### config.mk
export PLATFORM = asap7
export DESIGN_NAME = dsp_sched
export DESIGN_NICKNAME = d
export VERILOG_FILES = /design/src/rtl/dsp_pkg.sv /design/src/rtl/dsp_sched_sat_cnt.sv /design/src/rtl/dsp_sched.sv
export SDC_FILE = /design/constraint.sdc
export NUM_CORES = 1
export LEC_CHECK = 0
export ABC_AREA = 1
export BUFFER_PORTS_ARGS = -buffer_cell BUFx2_ASAP7_75t_R
export CAP_MARGIN = 20
export CORE_MARGIN = 1.2
export CORE_UTILIZATION = 39
export CORNER = BC
export CTS_BUF_LIST = BUFx8_ASAP7_75t_R
export DETAILED_ROUTE_END_ITERATION = 12
export PLACE_DENSITY = 0.6
export SKIP_CTS_REPAIR_TIMING = 1
export SLEW_MARGIN = 20
export SYNTH_ARGS = -nofsm -noshare
export SYNTH_HDL_FRONTEND = slang
export SYNTH_SLANG_ARGS = --single-unit
### constraint.sdc
# times in ps, capacitances in fF
create_clock -name clk -period 315 [get_ports clk]
set_input_delay 15.75 -clock clk [delete_from_list [all_inputs] [get_ports clk]]
set_output_delay 15.75 -clock clk [all_outputs]
set_load 2 [all_outputs]
### src/rtl/dsp_pkg.sv
// Shared definitions for the DDC/CORDIC pipeline sequencer: state encoding,
// configuration word widths and the decimation clamp helper.
package dsp_pkg;
  localparam int FTW_W   = 32;
  localparam int DECIM_W = 13;

  typedef enum logic [1:0] {
    S_RESET  = 2'd0,
    S_SETTLE = 2'd1,
    S_RUN    = 2'd2,
    S_PEND   = 2'd3
  } state_e;

  typedef struct packed {
    logic [FTW_W-1:0]   ftw;
    logic [DECIM_W-1:0] decim;
  } cfg_t;

  function automatic logic [DECIM_W-1:0] decim_clamp(input logic [DECIM_W-1:0] d,
                                                     input logic [DECIM_W-1:0] mn);
    return (d < mn) ? mn : d;
  endfunction
endpackage

### src/rtl/dsp_sched_sat_cnt.sv
// Saturating up-counter with synchronous clear; clear wins over increment.
module sat_cnt #(
  parameter int WIDTH = 8,
  parameter int MAX   = 255,
  parameter int INC   = 1
) (
  input  logic             clk,
  input  logic             rst_n,
  input  logic             clr,
  input  logic             inc,
  output logic [WIDTH-1:0] cnt
);
  localparam logic [WIDTH-1:0] MAXV = WIDTH'(MAX);
  localparam logic [WIDTH-1:0] STEP = WIDTH'(INC);

  logic [WIDTH-1:0] cnt_q, cnt_d;

  always_comb begin
    cnt_d = cnt_q;
    if (clr)                      cnt_d = '0;
    else if (inc && cnt_q >= MAXV - STEP) cnt_d = MAXV;
    else if (inc)                 cnt_d = cnt_q + STEP;
  end

  always_ff @(posedge clk or negedge rst_n) begin
    if (!rst_n) cnt_q <= '0;
    else        cnt_q <= cnt_d;
  end

  assign cnt = cnt_q;
endmodule

### src/rtl/dsp_sched.sv
// Sequencer for the shared-LO DDC pipeline: applies host config at frame
// boundaries, resets and settles the pipeline, then hands frames to a consumer.
module dsp_sched
  import dsp_pkg::*;
#(
  parameter logic [FTW_W-1:0]   FTW_INIT   = 32'h0,
  parameter logic [DECIM_W-1:0] DECIM_INIT = 13'd256,
  parameter logic [DECIM_W-1:0] DECIM_MIN  = 13'd16,
  parameter int                 RST_CYC    = 4,
  parameter int                 N_SETTLE   = 3,
  parameter int                 PEND_TMO   = 16384,
  parameter int                 WD_CYC     = 65535
) (
  input  logic               clk,
  input  logic               reset_n,
  input  logic [FTW_W-1:0]   cfg_ftw,
  input  logic [DECIM_W-1:0] cfg_decim,
  input  logic               cfg_wr,
  output logic               cfg_busy,
  output logic               cfg_rej,
  output logic [FTW_W-1:0]   dds_ftw,
  output logic [DECIM_W-1:0] decimation,
  output logic               dsp_reset,
  input  logic               out_strobe,
  output logic               frame_valid,
  input  logic               frame_ready,
  output logic [15:0]        frame_seq,
  output logic [7:0]         ovf_cnt,
  output logic               stall,
  output logic               locked
);
  localparam int RW = $clog2(RST_CYC + 1);
  localparam int SW = (N_SETTLE > 0) ? $clog2(N_SETTLE + 1) : 1;
  localparam int PW = $clog2(PEND_TMO + 1);
  localparam int WW = $clog2(WD_CYC + 1);
  localparam cfg_t CFG_RST = '{ftw: FTW_INIT,
                               decim: (DECIM_INIT < DECIM_MIN) ? DECIM_MIN : DECIM_INIT};

  state_e          state_q, state_d;
  logic [RW-1:0]   rst_cnt_q, rst_cnt_d;
  logic [SW-1:0]   settle_cnt_q, settle_cnt_d;
  logic [PW-1:0]   pend_cnt_q, pend_cnt_d;
  cfg_t            shadow_q, shadow_d, live_q, live_d;
  logic            rej_q, rej_d, stall_q, stall_d, fv_q, fv_d;
  logic [15:0]     seq_q, seq_d;
  logic            drop, active, wd_clr;
  logic [WW-1:0]   wd_cnt;

  assign active = (state_q == S_SETTLE) || (state_q == S_RUN);

  always_comb begin
    state_d      = state_q;
    rst_cnt_d    = rst_cnt_q;
    settle_cnt_d = settle_cnt_q;
    pend_cnt_d   = pend_cnt_q;
    shadow_d     = shadow_q;
    live_d       = live_q;
    rej_d        = rej_q;
    stall_d      = stall_q;
    fv_d         = fv_q;
    seq_d        = seq_q;
    drop         = 1'b0;

    case (state_q)
      S_RESET: begin
        if (rst_cnt_q == RW'(RST_CYC - 1)) begin
          state_d      = S_SETTLE;
          settle_cnt_d = '0;
        end else begin
          rst_cnt_d = rst_cnt_q + 1'b1;
        end
      end
      S_SETTLE: begin
        if (N_SETTLE == 0) state_d = S_RUN;
        else if (out_strobe) begin
          if (settle_cnt_q == SW'(N_SETTLE - 1)) state_d = S_RUN;
          else settle_cnt_d = settle_cnt_q + 1'b1;
        end
      end
      S_PEND: begin
        // Apply at the frame boundary, or give up waiting and force it.
        if (out_strobe || pend_cnt_q == PW'(PEND_TMO - 1)) begin
          state_d   = S_RESET;
          rst_cnt_d = '0;
          live_d    = shadow_q;
          stall_d   = 1'b0;
        end else begin
          pend_cnt_d = pend_cnt_q + 1'b1;
        end
      end
      default: ;
    endcase

    if (cfg_wr) begin
      if (active) begin
        shadow_d   = '{ftw: cfg_ftw, decim: decim_clamp(cfg_decim, DECIM_MIN)};
        rej_d      = 1'b0;
        state_d    = S_PEND;
        pend_cnt_d = '0;
      end else begin
        rej_d = 1'b1;
      end
    end

    if (active && wd_cnt == WW'(WD_CYC)) stall_d = 1'b1;

    // Frames are only forwarded while staying in RUN; leaving RUN abandons them.
    if (state_q == S_RUN && state_d == S_RUN) begin
      if (out_strobe) begin
        if (!fv_q || frame_ready) begin
          fv_d  = 1'b1;
          seq_d = seq_q + 16'd1;
        end else begin
          drop = 1'b1;
        end
      end else if (fv_q && frame_ready) begin
        fv_d = 1'b0;
      end
    end else begin
      fv_d = 1'b0;
    end
  end

  assign wd_clr = out_strobe || !active || (state_d != state_q);

  always_ff @(posedge clk or negedge reset_n) begin
    if (!reset_n) begin
      state_q      <= S_RESET;
      rst_cnt_q    <= '0;
      settle_cnt_q <= '0;
      pend_cnt_q   <= '0;
      shadow_q     <= CFG_RST;
      live_q       <= CFG_RST;
      rej_q        <= 1'b0;
      stall_q      <= 1'b0;
      fv_q         <= 1'b0;
      seq_q        <= '0;
    end else begin
      state_q      <= state_d;
      rst_cnt_q    <= rst_cnt_d;
      settle_cnt_q <= settle_cnt_d;
      pend_cnt_q   <= pend_cnt_d;
      shadow_q     <= shadow_d;
      live_q       <= live_d;
      rej_q        <= rej_d;
      stall_q      <= stall_d;
      fv_q         <= fv_d;
      seq_q        <= seq_d;
    end
  end

  sat_cnt #(.WIDTH(8), .MAX(255), .INC(1)) u_ovf (
    .clk   (clk),
    .rst_n (reset_n),
    .clr   (1'b0),
    .inc   (drop),
    .cnt   (ovf_cnt)
  );

  sat_cnt #(.WIDTH(WW), .MAX(WD_CYC), .INC(1)) u_wd (
    .clk   (clk),
    .rst_n (reset_n),
    .clr   (wd_clr),
    .inc   (active),
    .cnt   (wd_cnt)
  );

  assign cfg_busy    = (state_q == S_PEND) || (state_q == S_RESET);
  assign cfg_rej     = rej_q;
  assign dds_ftw     = live_q.ftw;
  assign decimation  = live_q.decim;
  assign dsp_reset   = (state_q == S_RESET);
  assign frame_valid = fv_q;
  assign frame_seq   = seq_q;
  assign stall       = stall_q;
  assign locked      = (state_q == S_RUN);
endmodule
======== Word-level counts from Yosys, hierarchy flattened ========
Index checks and enable logic that the tools add are counted.
operators by class
  $add $sub $neg .......................... 6
  multipliers ............................. 0
  div/mod/pow operators ................... 0
  magnitude comparators ................... 3
  eq/ne operators ......................... 16
  shifts and indexed selects .............. 0
  mux-type cells .......................... 35
  bitwise logic cells ..................... 0
  reductions and logical operators ........ 27
operators by type and width
  kind                                                          count
  two-way mux 15 bit                                            4
  two-way mux 16 bit                                            3
  adder 16 x 1 -> 16 bit (second input constant)                2
  two-way mux 2 bit                                             9
  == test 16 bit (second input constant)                        1
  >= comparator 16 bit (second input constant)                  1
  two-way mux 8 bit                                             2
  adder 15 x 1 -> 15 bit (second input constant)                1
  == test 15 x 14 -> 1 bit (second input constant)              1
  less-than comparator 13 x 5 -> 1 bit (second input constant)  1
  two-way mux 13 bit                                            1
  two-way mux 1 bit                                             11
  nonzero test 2 bit                                            5
  adder 8 x 1 -> 8 bit (second input constant)                  1
  == test 2 bit (second input constant)                         4
  >= comparator 8 bit (second input constant)                   1
  inequality test 2 bit (second input constant)                 4
  AND reduction 2 bit                                           4
  logical OR 1 bit                                              6
  two-way mux 3 bit                                             2
  inequality test 3 x 2 -> 1 bit (second input constant)        2
  one-hot mux 2 bit (3 select lines)                            1
  one-hot mux 3 bit (2 select lines)                            1
  AND reduction 3 bit                                           2
  other kinds (12)                                              17
storage, ports and cells
  register bits ........................... 155
  latch bits .............................. 0
  RAM bits ................................ 0
  bits in read-only memories .............. 0
  output and inout bits ................... 75
  word-level logic and storage cells ...... 101
  memories ................................ 0

======== Longest topological paths before layout ========
Gate-level depths: netlist of the first run.
  word-level depth ........................ 11
  depth in mapped cells ................... 11
  mapped depth without buffers ............ 11

======== Modules after synthesis ========
A second synthesis of the first run with hierarchy kept.
second synthesis, totals
  cells, all modules ...................... 828
  area, all modules ....................... 120.445 µm²
modules (own cells, without submodules)
  module            instances  cells an instance  area each (µm²)
  dsp_sched         1          599                91.169
  sat_cnt at u_wd   1          163                20.368
  sat_cnt at u_ovf  1          66                 8.908

======== Least setup slack after synthesis of the first run ========
OpenSTA, ideal clock, no wires.
  path kind ............................... register to register
  start ................................... register pend_cnt_q[1]
  end ..................................... register seq_q[7], in the netlist frame_seq[7]
  library setup time ...................... 15.5 ps
  data arrival time ....................... 211.3 ps
  data required time ...................... 299.5 ps
  slack ................................... 88.1 ps
  cell stages (with the launch flop) ...... 10
  buffers on the path ..................... 1
  period minus slack after synthesis ...... 226.9 ps
  path through ............................ DFFASRHQNx1 -> NOR2x2 -> NAND2x2 -> NOR2x2 -> NAND2x1 -> AOI21x1 -> NAND3x2 -> NOR3x2 -> BUFx6f -> OAI21x1
between the ends
  cells in the longest elaborated chain, start to end .. 9
RTL lines
  element                                   RTL line          text
  start: declaration                        dsp_sched.sv:42   logic [PW-1:0] pend_cnt_q, pend_cnt_d;
  start signal: assignment                  dsp_sched.sv:142  pend_cnt_q <= pend_cnt_d;
  == test 15 x 14 -> 1 bit (*)              dsp_sched.sv:82   if (out_strobe || pend_cnt_q == PW'(PEND_TMO - 1)) begin
  logical OR 1 bit (*)                      dsp_sched.sv:82
  two-way mux 2 bit (*)                     dsp_sched.sv:82
  one-hot mux 2 bit (3 select lines) (*)    dsp_sched.sv:64   case (state_q)
  two-way mux 2 bit                         dsp_sched.sv:95   if (active) begin
  two-way mux 2 bit (*)                     dsp_sched.sv:94   if (cfg_wr) begin
  == test 2 bit (*)                         dsp_sched.sv:108  if (state_q == S_RUN && state_d == S_RUN) begin
  logical AND 1 bit (*)                     dsp_sched.sv:108
  AND reduction 3 bit (no source line) (*)  n/a
  end signal: assignment                    dsp_sched.sv:148  seq_q <= seq_d;
  end: declaration                          dsp_sched.sv:45   logic [15:0] seq_q, seq_d;
Mark *: on every way between the ends. The rest lies on a longest branch, timed or not.
A chain may end at the register's enable or synchronous reset.

======== Final worst setup path of the first run ========
  start ................................... register state_q[0]
  end ..................................... register shadow_q[31] in the netlist's numbering
between the ends
  cells in the longest elaborated chain, start to end .. 3
  elaborated cells on any way between the ends .. 4
RTL lines
  element                                                         RTL line          text
  start: declaration                                              dsp_sched.sv:39   state_e state_q, state_d;
  start signal: assignment                                        dsp_sched.sv:139  state_q <= state_d;
  == test 2 x 1 -> 1 bit / == test 2 bit (equally long branches)  dsp_sched.sv:49   assign active = (state_q == S_SETTLE) || (state_q == S_RUN);
  logical OR 1 bit (*)                                            dsp_sched.sv:49
  AND reduction 2 bit (no source line) (*)                        n/a
  end signal: assignment                                          dsp_sched.sv:143  shadow_q <= shadow_d;
  end: declaration                                                dsp_sched.sv:43   cfg_t shadow_q, shadow_d, live_q, live_d;
Marks and branches as above.

==> flow_metrics.py, run 1 <==
metrics = {
    "floorplan": {
        "die_w_um": 19.4,
        "io_pins": 125,
        "die-area_sq_um": 376,
        "rows": 62,
        "fp.dieH_um": 19.4,
        "start_util_pct": 39.8,
        "fp.coreArea_sq_um": 283,
    },
    "synth": {
        "synthFlopType": "DFFASRHQNx1",
        "synth_cells": 749,
        "synth-seq-cells": 155,
        "syn_avg_cell_area_sq_um": 0.150,
        "syn_area_sq_um": 113,
        "ys_seq_area_share_pct": 52.1,
        "synth.distinct_cells": 36,
        "synth_warnings": 1,
        "ys_async_sr_fraction_pct": 100,
    },
    "critical_path": {
        "end_kind": "flip-flop",
        "path_max_fanout": 19,
        "cp.required_ps": 350,
        "worstPathArrival_ps": 310,
        "path_cells": "NOR2x2 > NOR2x2 > NAND2x2 > BUFx3 > INVx2 > BUFx3 > NOR2x1 > AO21x1 > BUFx2",
        "path_class": "reg2reg",
        "max_stage_delay_ps": 66,
        "crit_slowest_cell": "DFFASRHQNx1",
        "startpoint_type": "flip-flop",
    },
    "power_and_ir_drop": {
        "power_mw": 3.13,
        "p_int_mw": 1.94,
        "seq_power_share_pct": 39.6,
        "vdd_drop_max_v": 0.00592,
        "p_clk_share_pct": 18.8,
        "p_sw_mw": 1.19,
        "leakage_nw": 64.3,
        "switching_share_pct": 37.9,
        "power_density_nw_per_um2": 21800,
        "combPwrFrac_pct": 41.6,
    },
    "sta": {
        "finalCritPeriodShare_pct": 87.5,
        "slew_headroom_pct": 45.8,
        "setup_viol": 0,
        "clock_skew_ps": 7.36,
        "rsz0062_at_grt": "false",
        "max_freq_ghz": 3.63,
        "finalHoldViolCount": 0,
        "period_minus_slack_ps": 276,
        "final_max_slew_viol_count": 0,
        "tightestPinTransition_ps": 173,
        "finalSetupTns_ps": 0,
    },
    "route": {
        "first_pass_iters": 3,
        "vias": 7415,
        "post_drt_wl_per_cell_um": 1.59,
        "ant_nets": 0,
        "drt-initial-drc-count": 137,
        "wl_um": 2030,
        "drc": 0,
        "viasPerCell": 5.82,
    },
    "final_layout": {
        "nets": 1187,
        "areaGrowthSynthToFinish_pct": 27.3,
        "drive_gt1_share_pct": 31.1,
        "regArea_sq_um": 58.8,
        "final_area_sq_um": 143,
        "nFillCells": 1538,
        "fin_cells": 1274,
        "multiInputGateArea_sq_um": 46.5,
        "diodes": 0,
    },
    "grt": {
        "grt_pass1_vias": 6554,
        "gr-total-overflow": 0,
        "grt_pass1_wl_um": 3240,
        "grt_max_degree": 58,
        "grt_usage_pct": 6.54,
    },
    "status": {
        "status": "finished, final reports clean",
    },
    "clock_tree": {
        "numCtsBuffers": 17,
        "clock_path_buffers": 2,
        "clk_latency_ps": 52,
        "root_buffer": "BUFx8",
        "clkSlewWorstSetupHoldPaths_ps": 15,
        "h-tree-depth": 4,
        "cts.sinks": 155,
        "cts_tree": "built",
    },
    "placed_design": {
        "postPlaceCellArea_sq_um": 131,
        "dp_cells": 1138,
        "globalplace.congestion": 0.527,
        "hpwl_um": 1450,
        "io_buffers": 124,
    },
    "worst_hold_path": {
        "min_path_type": "in2async",
    },
    "job": {
        "drv_cap": 0,
    },
}
sequential cells by signal (all words and copies together), names as in the netlist:
signal and cells:
stall 1, frame_seq 16, cfg_rej 1, u_ovf.cnt 8, settle_cnt_q 2, state_q 2, pend_cnt_q 15, frame_valid 1
decimation 13, u_wd.cnt 16, shadow_q 45, dds_ftw 32, rst_cnt_q 3
power by group through the flow:
stage | clock, mW | sequential [mW] | combinational [mW]
floorplan | 0 | 1.23 | 1.01
global placement | 0 | 1.25 | 1.25
detailed placement | 0 | 1.26 | 1.26
CTS | 0.601 | 1.24 | 1.27
global route | 0.623 | 1.26 | 1.38
finish | 0.588 | 1.24 | 1.30
cell usage after synthesis, drive strengths merged (2+ instances only):
library cell,n,area [sq um]
NOR3,11,1.90
BUF,27,2.32
OR4,5,0.510
AOI21,15,1.75
AND5,2,0.233
XOR2,29,4.65
OA21,19,1.94
AND2,10,0.933
NAND2,66,6.47
XNOR2,2,0.321
INV,114,5.04
OAI21,26,3.03
OAI22,4,0.583
NAND3,6,1.09
AND3,14,1.34
AO21,101,8.84
DFFASRHQN,155,58.8
NOR2,136,12.2
critical path: cells and delay by family (launching register included):
family	cells	cell delay [ps]
buf+inv	4	101
simple gates	4	66
flops	1	66
compound gates	1	13
final cells by class:
type	instances	area share, %
clock buffer	20	2.44
tie	155	4.73
timing repair buffer	242	12.8
tap	124	2.52
clock inverter	12	0.620
inverter	114	3.53
multi-input combinational	452	32.4
sequential	155	41.0
through the flow:
| step | utilization, % | hold WS, ps | worst slack (ps) |
|---|---|---|---|
| floorplan | - | -10.0 | 88.1 |
| global placement | 46.5 | 30.6 | 53.5 |
| detailed placement | 46.5 | 30.6 | 49.7 |
| CTS | 48.0 | -24.1 | 44.6 |
| global route | 50.7 | 0.207 | 29.1 |
| finish | 50.7 | 2.49 | 39.5 |
worst paths after layout:
kind	from	endpoint	depth (start not counted)	slack [ps]
setup / recovery	state_q[0]	shadow_q[31]	9	39
hold / removal	reset_n	frame_seq[10]	3	2
setup reg to reg	state_q[0]	shadow_q[31]	9	39
hold reg to reg	pend_cnt_q[3]	pend_cnt_q[3]	1	40
max in group asynchronous	reset_n	shadow_q[21]	4	225
min in group clk	cfg_decim[11]	shadow_q[4]	4	3
cell families after synthesis:
logic type / share of synthesized area, %
XOR/XNOR: 4.41
other: 0.0388
AND/OR/NAND/NOR: 22.1
AO/OA/AOI/OAI: 14.8
flip-flops: 52.1
buffers and inverters: 6.53
placed cells by master, fill, tap and decap left out, types with 2 or more instances in the layout:
cell type	Yosys	layout
XNOR2x2	2	2
OAI21x1	26	26
DFFASRHQNx1	155	155
INVx3	1	3
AND3x1	13	13
OR4x1	5	5
BUFx3	1	7
BUFx8	0	20
OAI22x1	4	4
NOR3x1	10	10
AO21x1	101	100
AND2x2	9	9
NOR2x1	131	131
NAND2x2	12	12
AND5x1	2	2
BUFx2	23	227
INVx4	0	4
TIEHIx1	1	155
AOI21x1	15	15
BUFx6f	2	8
XOR2x2	29	29
NOR2x2	5	5
OA21x2	19	19
INVx2	2	4
INVx1	111	113
INVx5	0	2
NAND2x1	54	54
NAND3x1	5	5
per-layer routing:
layer  routed length [um]  GRT usage, %
M5                     82          2.23
M7                      0             0
M3                    924          12.0
M4                    137          2.16
M2                    881          15.9
M6                      0             0
(Power assumes the default switching activity.)
==> run 2, diff against run 1 <==
ABC_AREA = default   (was 1)
==> run 2 against run 1 <==
- worst hold slack lost 0.87 ps
- worst setup slack gained 29 ps
- sequential share of layout area grew 2.1 points
- largest cell class unchanged
==> flow_metrics.py, run 2 <==
metrics = {
    "sta": {
        "final_max_slew_viol_count": 0,
        "tightestPinTransition_ps": 116,
        "rsz0062_at_grt": "false",
        "finalHoldViolCount": 0,
        "setup_slack_ps": 68.8,
        "setup_viol": 0,
        "period_minus_slack_ps": 246,
        "finalSetupTns_ps": 0,
        "holdWs_ps": 1.61,
        "clock_skew_ps": 4.44,
        "finalCritPeriodShare_pct": 78.2,
        "max_freq_ghz": 4.06,
        "slew_headroom_pct": 63.8,
    },
    "worst_hold_path": {
        "min_from": "cfg_ftw[3]",
        "min_path_type": "in2reg",
        "holdPathStages": 4,
        "holdPathEnd": "shadow_q[16]",
    },
    "floorplan": {
        "rows": 60,
        "die_w_um": 18.8,
        "fp.coreArea_sq_um": 265,
        "die-area_sq_um": 354,
        "io_pins": 125,
        "fp.dieH_um": 18.8,
        "start_util_pct": 39.7,
    },
    "synth": {
        "synth_warnings": 1,
        "synth_most_common_cell": "DFFASRHQNx1",
        "synthTopCellsByArea": "DFFASRHQNx1 56%, AOI21x1 5.2%, AND3x1 4.2%",
        "ys_seq_area_share_pct": 55.8,
        "synthTopCellsByCount": "155 x DFFASRHQNx1, 94 x INVx1, 50 x AND3x1, 50 x AO21x1, 47 x AOI21x1",
        "synthFlopType": "DFFASRHQNx1",
        "synth_cells": 667,
        "synth.distinct_cells": 34,
        "ys_async_sr_fraction_pct": 100,
        "synth-seq-cells": 155,
        "synth_largest_area_cell": "DFFASRHQNx1",
        "yosysTopAreaCellShare_pct": 55.8,
        "syn_avg_cell_area_sq_um": 0.158,
        "syn_area_sq_um": 105,
    },
    "final_layout": {
        "final_area_sq_um": 136,
        "diodes": 0,
        "largest_register_ffs": 45,
        "largest_register": "shadow_q",
        "nets": 1093,
        "final_common_cell": "BUFx2",
        "fin_cells": 1176,
        "drive_gt1_share_pct": 34.7,
        "areaGrowthSynthToFinish_pct": 29.6,
        "fin_util_pct": 51.4,
        "final_cell_mix": "227 x BUFx2, 155 x DFFASRHQNx1, 155 x TIEHIx1",
    },
    "power_and_ir_drop": {
        "vdd_drop_max_v": 0.00852,
        "leakage_nw": 62.5,
        "power_mw": 2.98,
        "power_density_nw_per_um2": 21800,
    },
    "route": {
        "post_drt_wl_per_cell_um": 1.78,
        "wl_um": 2090,
        "first_pass_iters": 2,
        "viasPerCell": 6.25,
        "dr_wl_m3_um": 1010,
        "drc": 0,
        "vias": 7350,
        "m4_length_um": 169,
        "drt-initial-drc-count": 152,
        "ant_nets": 0,
        "drt-m2-wl_um": 850,
    },
    "critical_path": {
        "r2r_cells": 5,
        "max_stage_delay_ps": 66,
        "worstPathArrival_ps": 281,
        "path_common_cell": "OR5x1",
        "crit_slowest_cell": "DFFASRHQNx1",
        "worstReg2RegEnd": "frame_seq[15]",
        "path_class": "reg2reg",
        "cp.required_ps": 349,
        "path_cells": "INVx1 > OR5x1 > OR5x1 > OR4x1 > XNOR2x1",
        "r2r_setup_slack_ps": 69,
        "path_max_fanout": 9,
        "path_buf_inv": 1,
        "critPathTopFamily": "simple AND/OR/NAND/NOR gates",
        "startpoint_type": "flip-flop",
        "end_kind": "flip-flop",
        "regToRegStartpoint": "state_q[0]",
    },
    "grt": {
        "grt_pass1_wl_um": 3300,
        "grt_pass1_vias": 6383,
        "grt_usage_pct": 7.05,
        "gr-total-overflow": 0,
        "grt_max_degree": 49,
    },
    "placed_design": {
        "dp_cells": 1040,
        "globalplace.congestion": 0.521,
        "dpl_worst_slack_ps": 73.2,
        "io_buffers": 124,
        "postPlaceCellArea_sq_um": 123,
        "hpwl_um": 1420,
    },
    "clock_tree": {
        "h-tree-depth": 4,
        "root_buffer": "BUFx8",
        "cts_tree": "built",
        "clkSlewWorstSetupHoldPaths_ps": 17,
        "clock_path_buffers": 2,
        "clk_latency_ps": 49,
        "cts.sinks": 155,
        "numCtsBuffers": 17,
    },
    "job": {
        "drv_cap": 0,
    },
    "status": {
        "status": "finished, final reports clean",
    },
}
run 2: where the power goes:
| group | internal [mW] | switching [mW] | total, mW | leakage [nW] |
|---|---|---|---|---|
| sequential | 1.03 | 0.213 | 1.24 | 17.6 |
| combinational | 0.536 | 0.574 | 1.11 | 40.9 |
| clock | 0.295 | 0.332 | 0.627 | 3.97 |
| total | 1.86 | 1.12 | 2.98 | 62.5 |
run 2: worst max path at each step:
stage	end	cells after the start	slack (ps)	startpoint
final	frame_seq[15]	5	69	state_q[0]
after global placement	decimation[1]	6	75	pend_cnt_q[11]
after global routing	decimation[1]	6	61	pend_cnt_q[11]
after detailed placement	frame_seq[15]	5	73	state_q[0]
after CTS	decimation[2]	6	70	pend_cnt_q[11]
after floorplan	u_wd.cnt[4]	6	86	u_wd.cnt[4]
run 2: final cells by class:
type                       instances  area (sq um)
clock buffer                      18          3.15
inverter                          95          4.17
timing repair buffer             241          17.9
tie                              155          6.78
clock inverter                    14          2.78
multi-input combinational        378          39.2
sequential                       155          58.8
fill                            1432           129
tap                              120          3.50
run 2: layer usage:
| metal | GRT usage, % | part of all wire (%) | vias up |
|---|---|---|---|
| M1 | - | - | 2794 |
| M2 | 17.3 | 41 | 4108 |
| M3 | 13.1 | 48 | 375 |
| M4 | 1.91 | 8.1 | 73 |
| M5 | 2.49 | 3.1 | 0 |
| M6 | 0 | 0 | 0 |
| M7 | 0 | 0 | - |
run 2: worst reg2reg max path: cells and delay by family, from the launching register on:
family	cells	stage delay (ps)
xor gates and xnor gates	1	10
buffers and inverters	1	17
DFF	1	66
and+or+nand+nor	3	138
run 2: logic make-up (layout without fill, tap and decap cells):
logic type / Yosys count / after routing / share of synthesized area, %
compound gates: 159 / 159 / 16.1
xor+xnor: 30 / 30 / 4.61
buf+inv: 133 / 368 / 6.83
flops: 155 / 155 / 55.8
other cells: 1 / 155 / 0.0416
simple gates: 189 / 189 / 16.6
==> run 3, diff against run 2 <==
clock period = 250 ps   (was 315 ps; I/O delays follow)
==> run 3 against run 2 <==
- register-to-register slack worse by 56 ps
- largest cell class unchanged
- sequential cell count unchanged
- combinational power up 41%
- sequential share of layout area down 0.96 points
- maximum frequency up 3.8%
- worst hold slack better by 0.079 ps
- critical endpoint is now u_wd.cnt[15]
- power up 31%
==> flow_metrics.py, run 3 (synthesis gave the netlist of run 2 again) <==
metrics = {
    "status": {
        "status": "finished, final reports clean",
    },
    "clock_tree": {
        "cts_tree": "built",
        "clk_latency_ps": 50,
        "clock_path_buffers": 2,
        "h-tree-depth": 4,
        "root_buffer": "BUFx8",
        "cts.sinks": 155,
        "numCtsBuffers": 17,
        "clkSlewWorstSetupHoldPaths_ps": 15,
    },
    "floorplan": {
        "fp.coreArea_sq_um": 265,
        "start_util_pct": 39.7,
        "rows": 60,
        "io_pins": 125,
        "die-area_sq_um": 354,
        "fp.dieH_um": 18.8,
        "die_w_um": 18.8,
    },
    "final_layout": {
        "final_cell_mix": "258 x BUFx2, 155 x DFFASRHQNx1, 155 x TIEHIx1",
        "nFillCells": 1464,
        "multiInputGateArea_sq_um": 39.2,
        "nets": 1134,
        "largest_register_ffs": 45,
        "diodes": 0,
        "largest_register": "shadow_q",
        "regArea_sq_um": 58.8,
        "final_common_cell": "BUFx2",
        "fin_util_pct": 52.6,
        "final_area_sq_um": 139,
        "drive_gt1_share_pct": 37.1,
        "areaGrowthSynthToFinish_pct": 32.5,
    },
    "critical_path": {
        "path_cells": "OR4x1 > OR5x1 > OR4x1 > NOR3x2 > OA21x2",
        "crit_start": "u_wd.cnt[5]",
        "setup.worst_path.end": "u_wd.cnt[15]",
        "path_max_fanout": 16,
        "path_class": "reg2reg",
        "r2r_cells": 5,
        "path_buf_inv": 0,
        "r2r_setup_slack_ps": 13,
        "end_kind": "flip-flop",
        "worstReg2RegEnd": "u_wd.cnt[15]",
        "startpoint_type": "flip-flop",
        "worstPathArrival_ps": 271,
        "crit_cells": 5,
        "path_common_cell": "OR4x1",
        "regToRegStartpoint": "u_wd.cnt[5]",
        "critPathTopFamily": "simple AND/OR/NAND/NOR gates",
        "crit_slowest_cell": "DFFASRHQNx1",
        "max_stage_delay_ps": 49,
        "cp.required_ps": 283,
    },
    "route": {
        "wl_um": 2110,
        "viasPerCell": 6.20,
        "vias": 7550,
        "drt-m2-wl_um": 880,
        "drc": 0,
        "drt-initial-drc-count": 140,
        "m4_length_um": 160,
        "dr_wl_m3_um": 1010,
        "post_drt_wl_per_cell_um": 1.74,
        "first_pass_iters": 4,
        "ant_nets": 0,
    },
    "grt": {
        "grt_max_degree": 47,
        "grt_pass1_vias": 6431,
        "grt_pass1_wl_um": 3300,
        "gr-total-overflow": 0,
        "grt_usage_pct": 7.02,
    },
    "sta": {
        "rsz0062_at_grt": "false",
        "finalCritPeriodShare_pct": 94.8,
        "period_minus_slack_ps": 237,
        "max_freq_ghz": 4.22,
        "finalHoldViolCount": 0,
        "setup_viol": 0,
        "final_max_slew_viol_count": 0,
        "clock_skew_ps": 3.97,
        "tightestPinTransition_ps": 120,
        "slew_headroom_pct": 62.6,
        "finalSetupTns_ps": 0,
    },
    "power_and_ir_drop": {
        "vdd_drop_max_v": 0.00993,
        "power_density_nw_per_um2": 27900,
        "leakage_nw": 65.4,
    },
    "job": {
        "drv_cap": 0,
    },
    "placed_design": {
        "io_buffers": 124,
        "hpwl_um": 1420,
        "postPlaceCellArea_sq_um": 124,
        "globalplace.congestion": 0.532,
    },
    "worst_hold_path": {
        "min_path_type": "in2reg",
    },
}
==> run 3: tightest hold or removal path, stage by stage <==
cell     delay, ps
BUFx2           11
BUFx2           13
INVx1            5
AND3x1          16
AOI21x1          6
==> run 3: how the worst min path moves through the flow <==
stage | slack, ps | cells past startpoint | start | end
3_5_place_dp | 27 | 2 | cfg_decim[1] | shadow_q[1]
5_1_grt | -0.2 | 4 | cfg_ftw[27] | shadow_q[40]
3_3_place_gp | 27 | 2 | cfg_decim[1] | shadow_q[1]
6_report | 2 | 5 | cfg_decim[4] | shadow_q[4]
4_1_cts | -27 | 2 | cfg_ftw[8] | shadow_q[21]
2_1_floorplan | -13 | 0 | reset_n | decimation[8]
==> run 3: area by class of cell <==
type | count | share of cell area, %
Clock inverter | 14 | 1.82
Clock buffer | 18 | 2.26
Inverter | 95 | 2.99
Tie cell | 155 | 4.86
Sequential cell | 155 | 42.1
Timing Repair Buffer | 282 | 15.3
Multi-Input combinational cell | 378 | 28.1
Tap cell | 120 | 2.51
==> run 3: through the flow <==
| stage | hold WS, ps | cells | total power [mW] | setup slack (ps) |
|---|---|---|---|---|
| finish | 1.69 | 1217 | 3.89 | 12.9 |
| floorplan | -13.3 | 821 | 2.60 | 21.2 |
| detailed placement | 26.8 | 1050 | 2.94 | 17.9 |
| CTS | -27.1 | 1082 | 3.72 | 15.1 |
| global route | -0.244 | 1217 | 4.04 | 5.86 |
| global placement | 27.1 | 1050 | 2.93 | 18.9 |
==> run 3: power by group <==
group | total [mW] | switching (mW) | internal (mW)
logic | 1.57 | 0.777 | 0.791
registers | 1.54 | 0.249 | 1.29
clock network | 0.784 | 0.413 | 0.371
total | 3.89 | 1.44 | 2.45
==> run 3: layer usage <==
metal | GRT usage, % | part of all wire [%] | up-vias
M7 | 0 | 0 | -
M6 | 0 | 0 | 0
M5 | 2.26 | 3.1 | 0
M4 | 2.36 | 7.6 | 72
M3 | 12.9 | 48 | 371
M2 | 17.1 | 42 | 4231
M1 | - | - | 2876
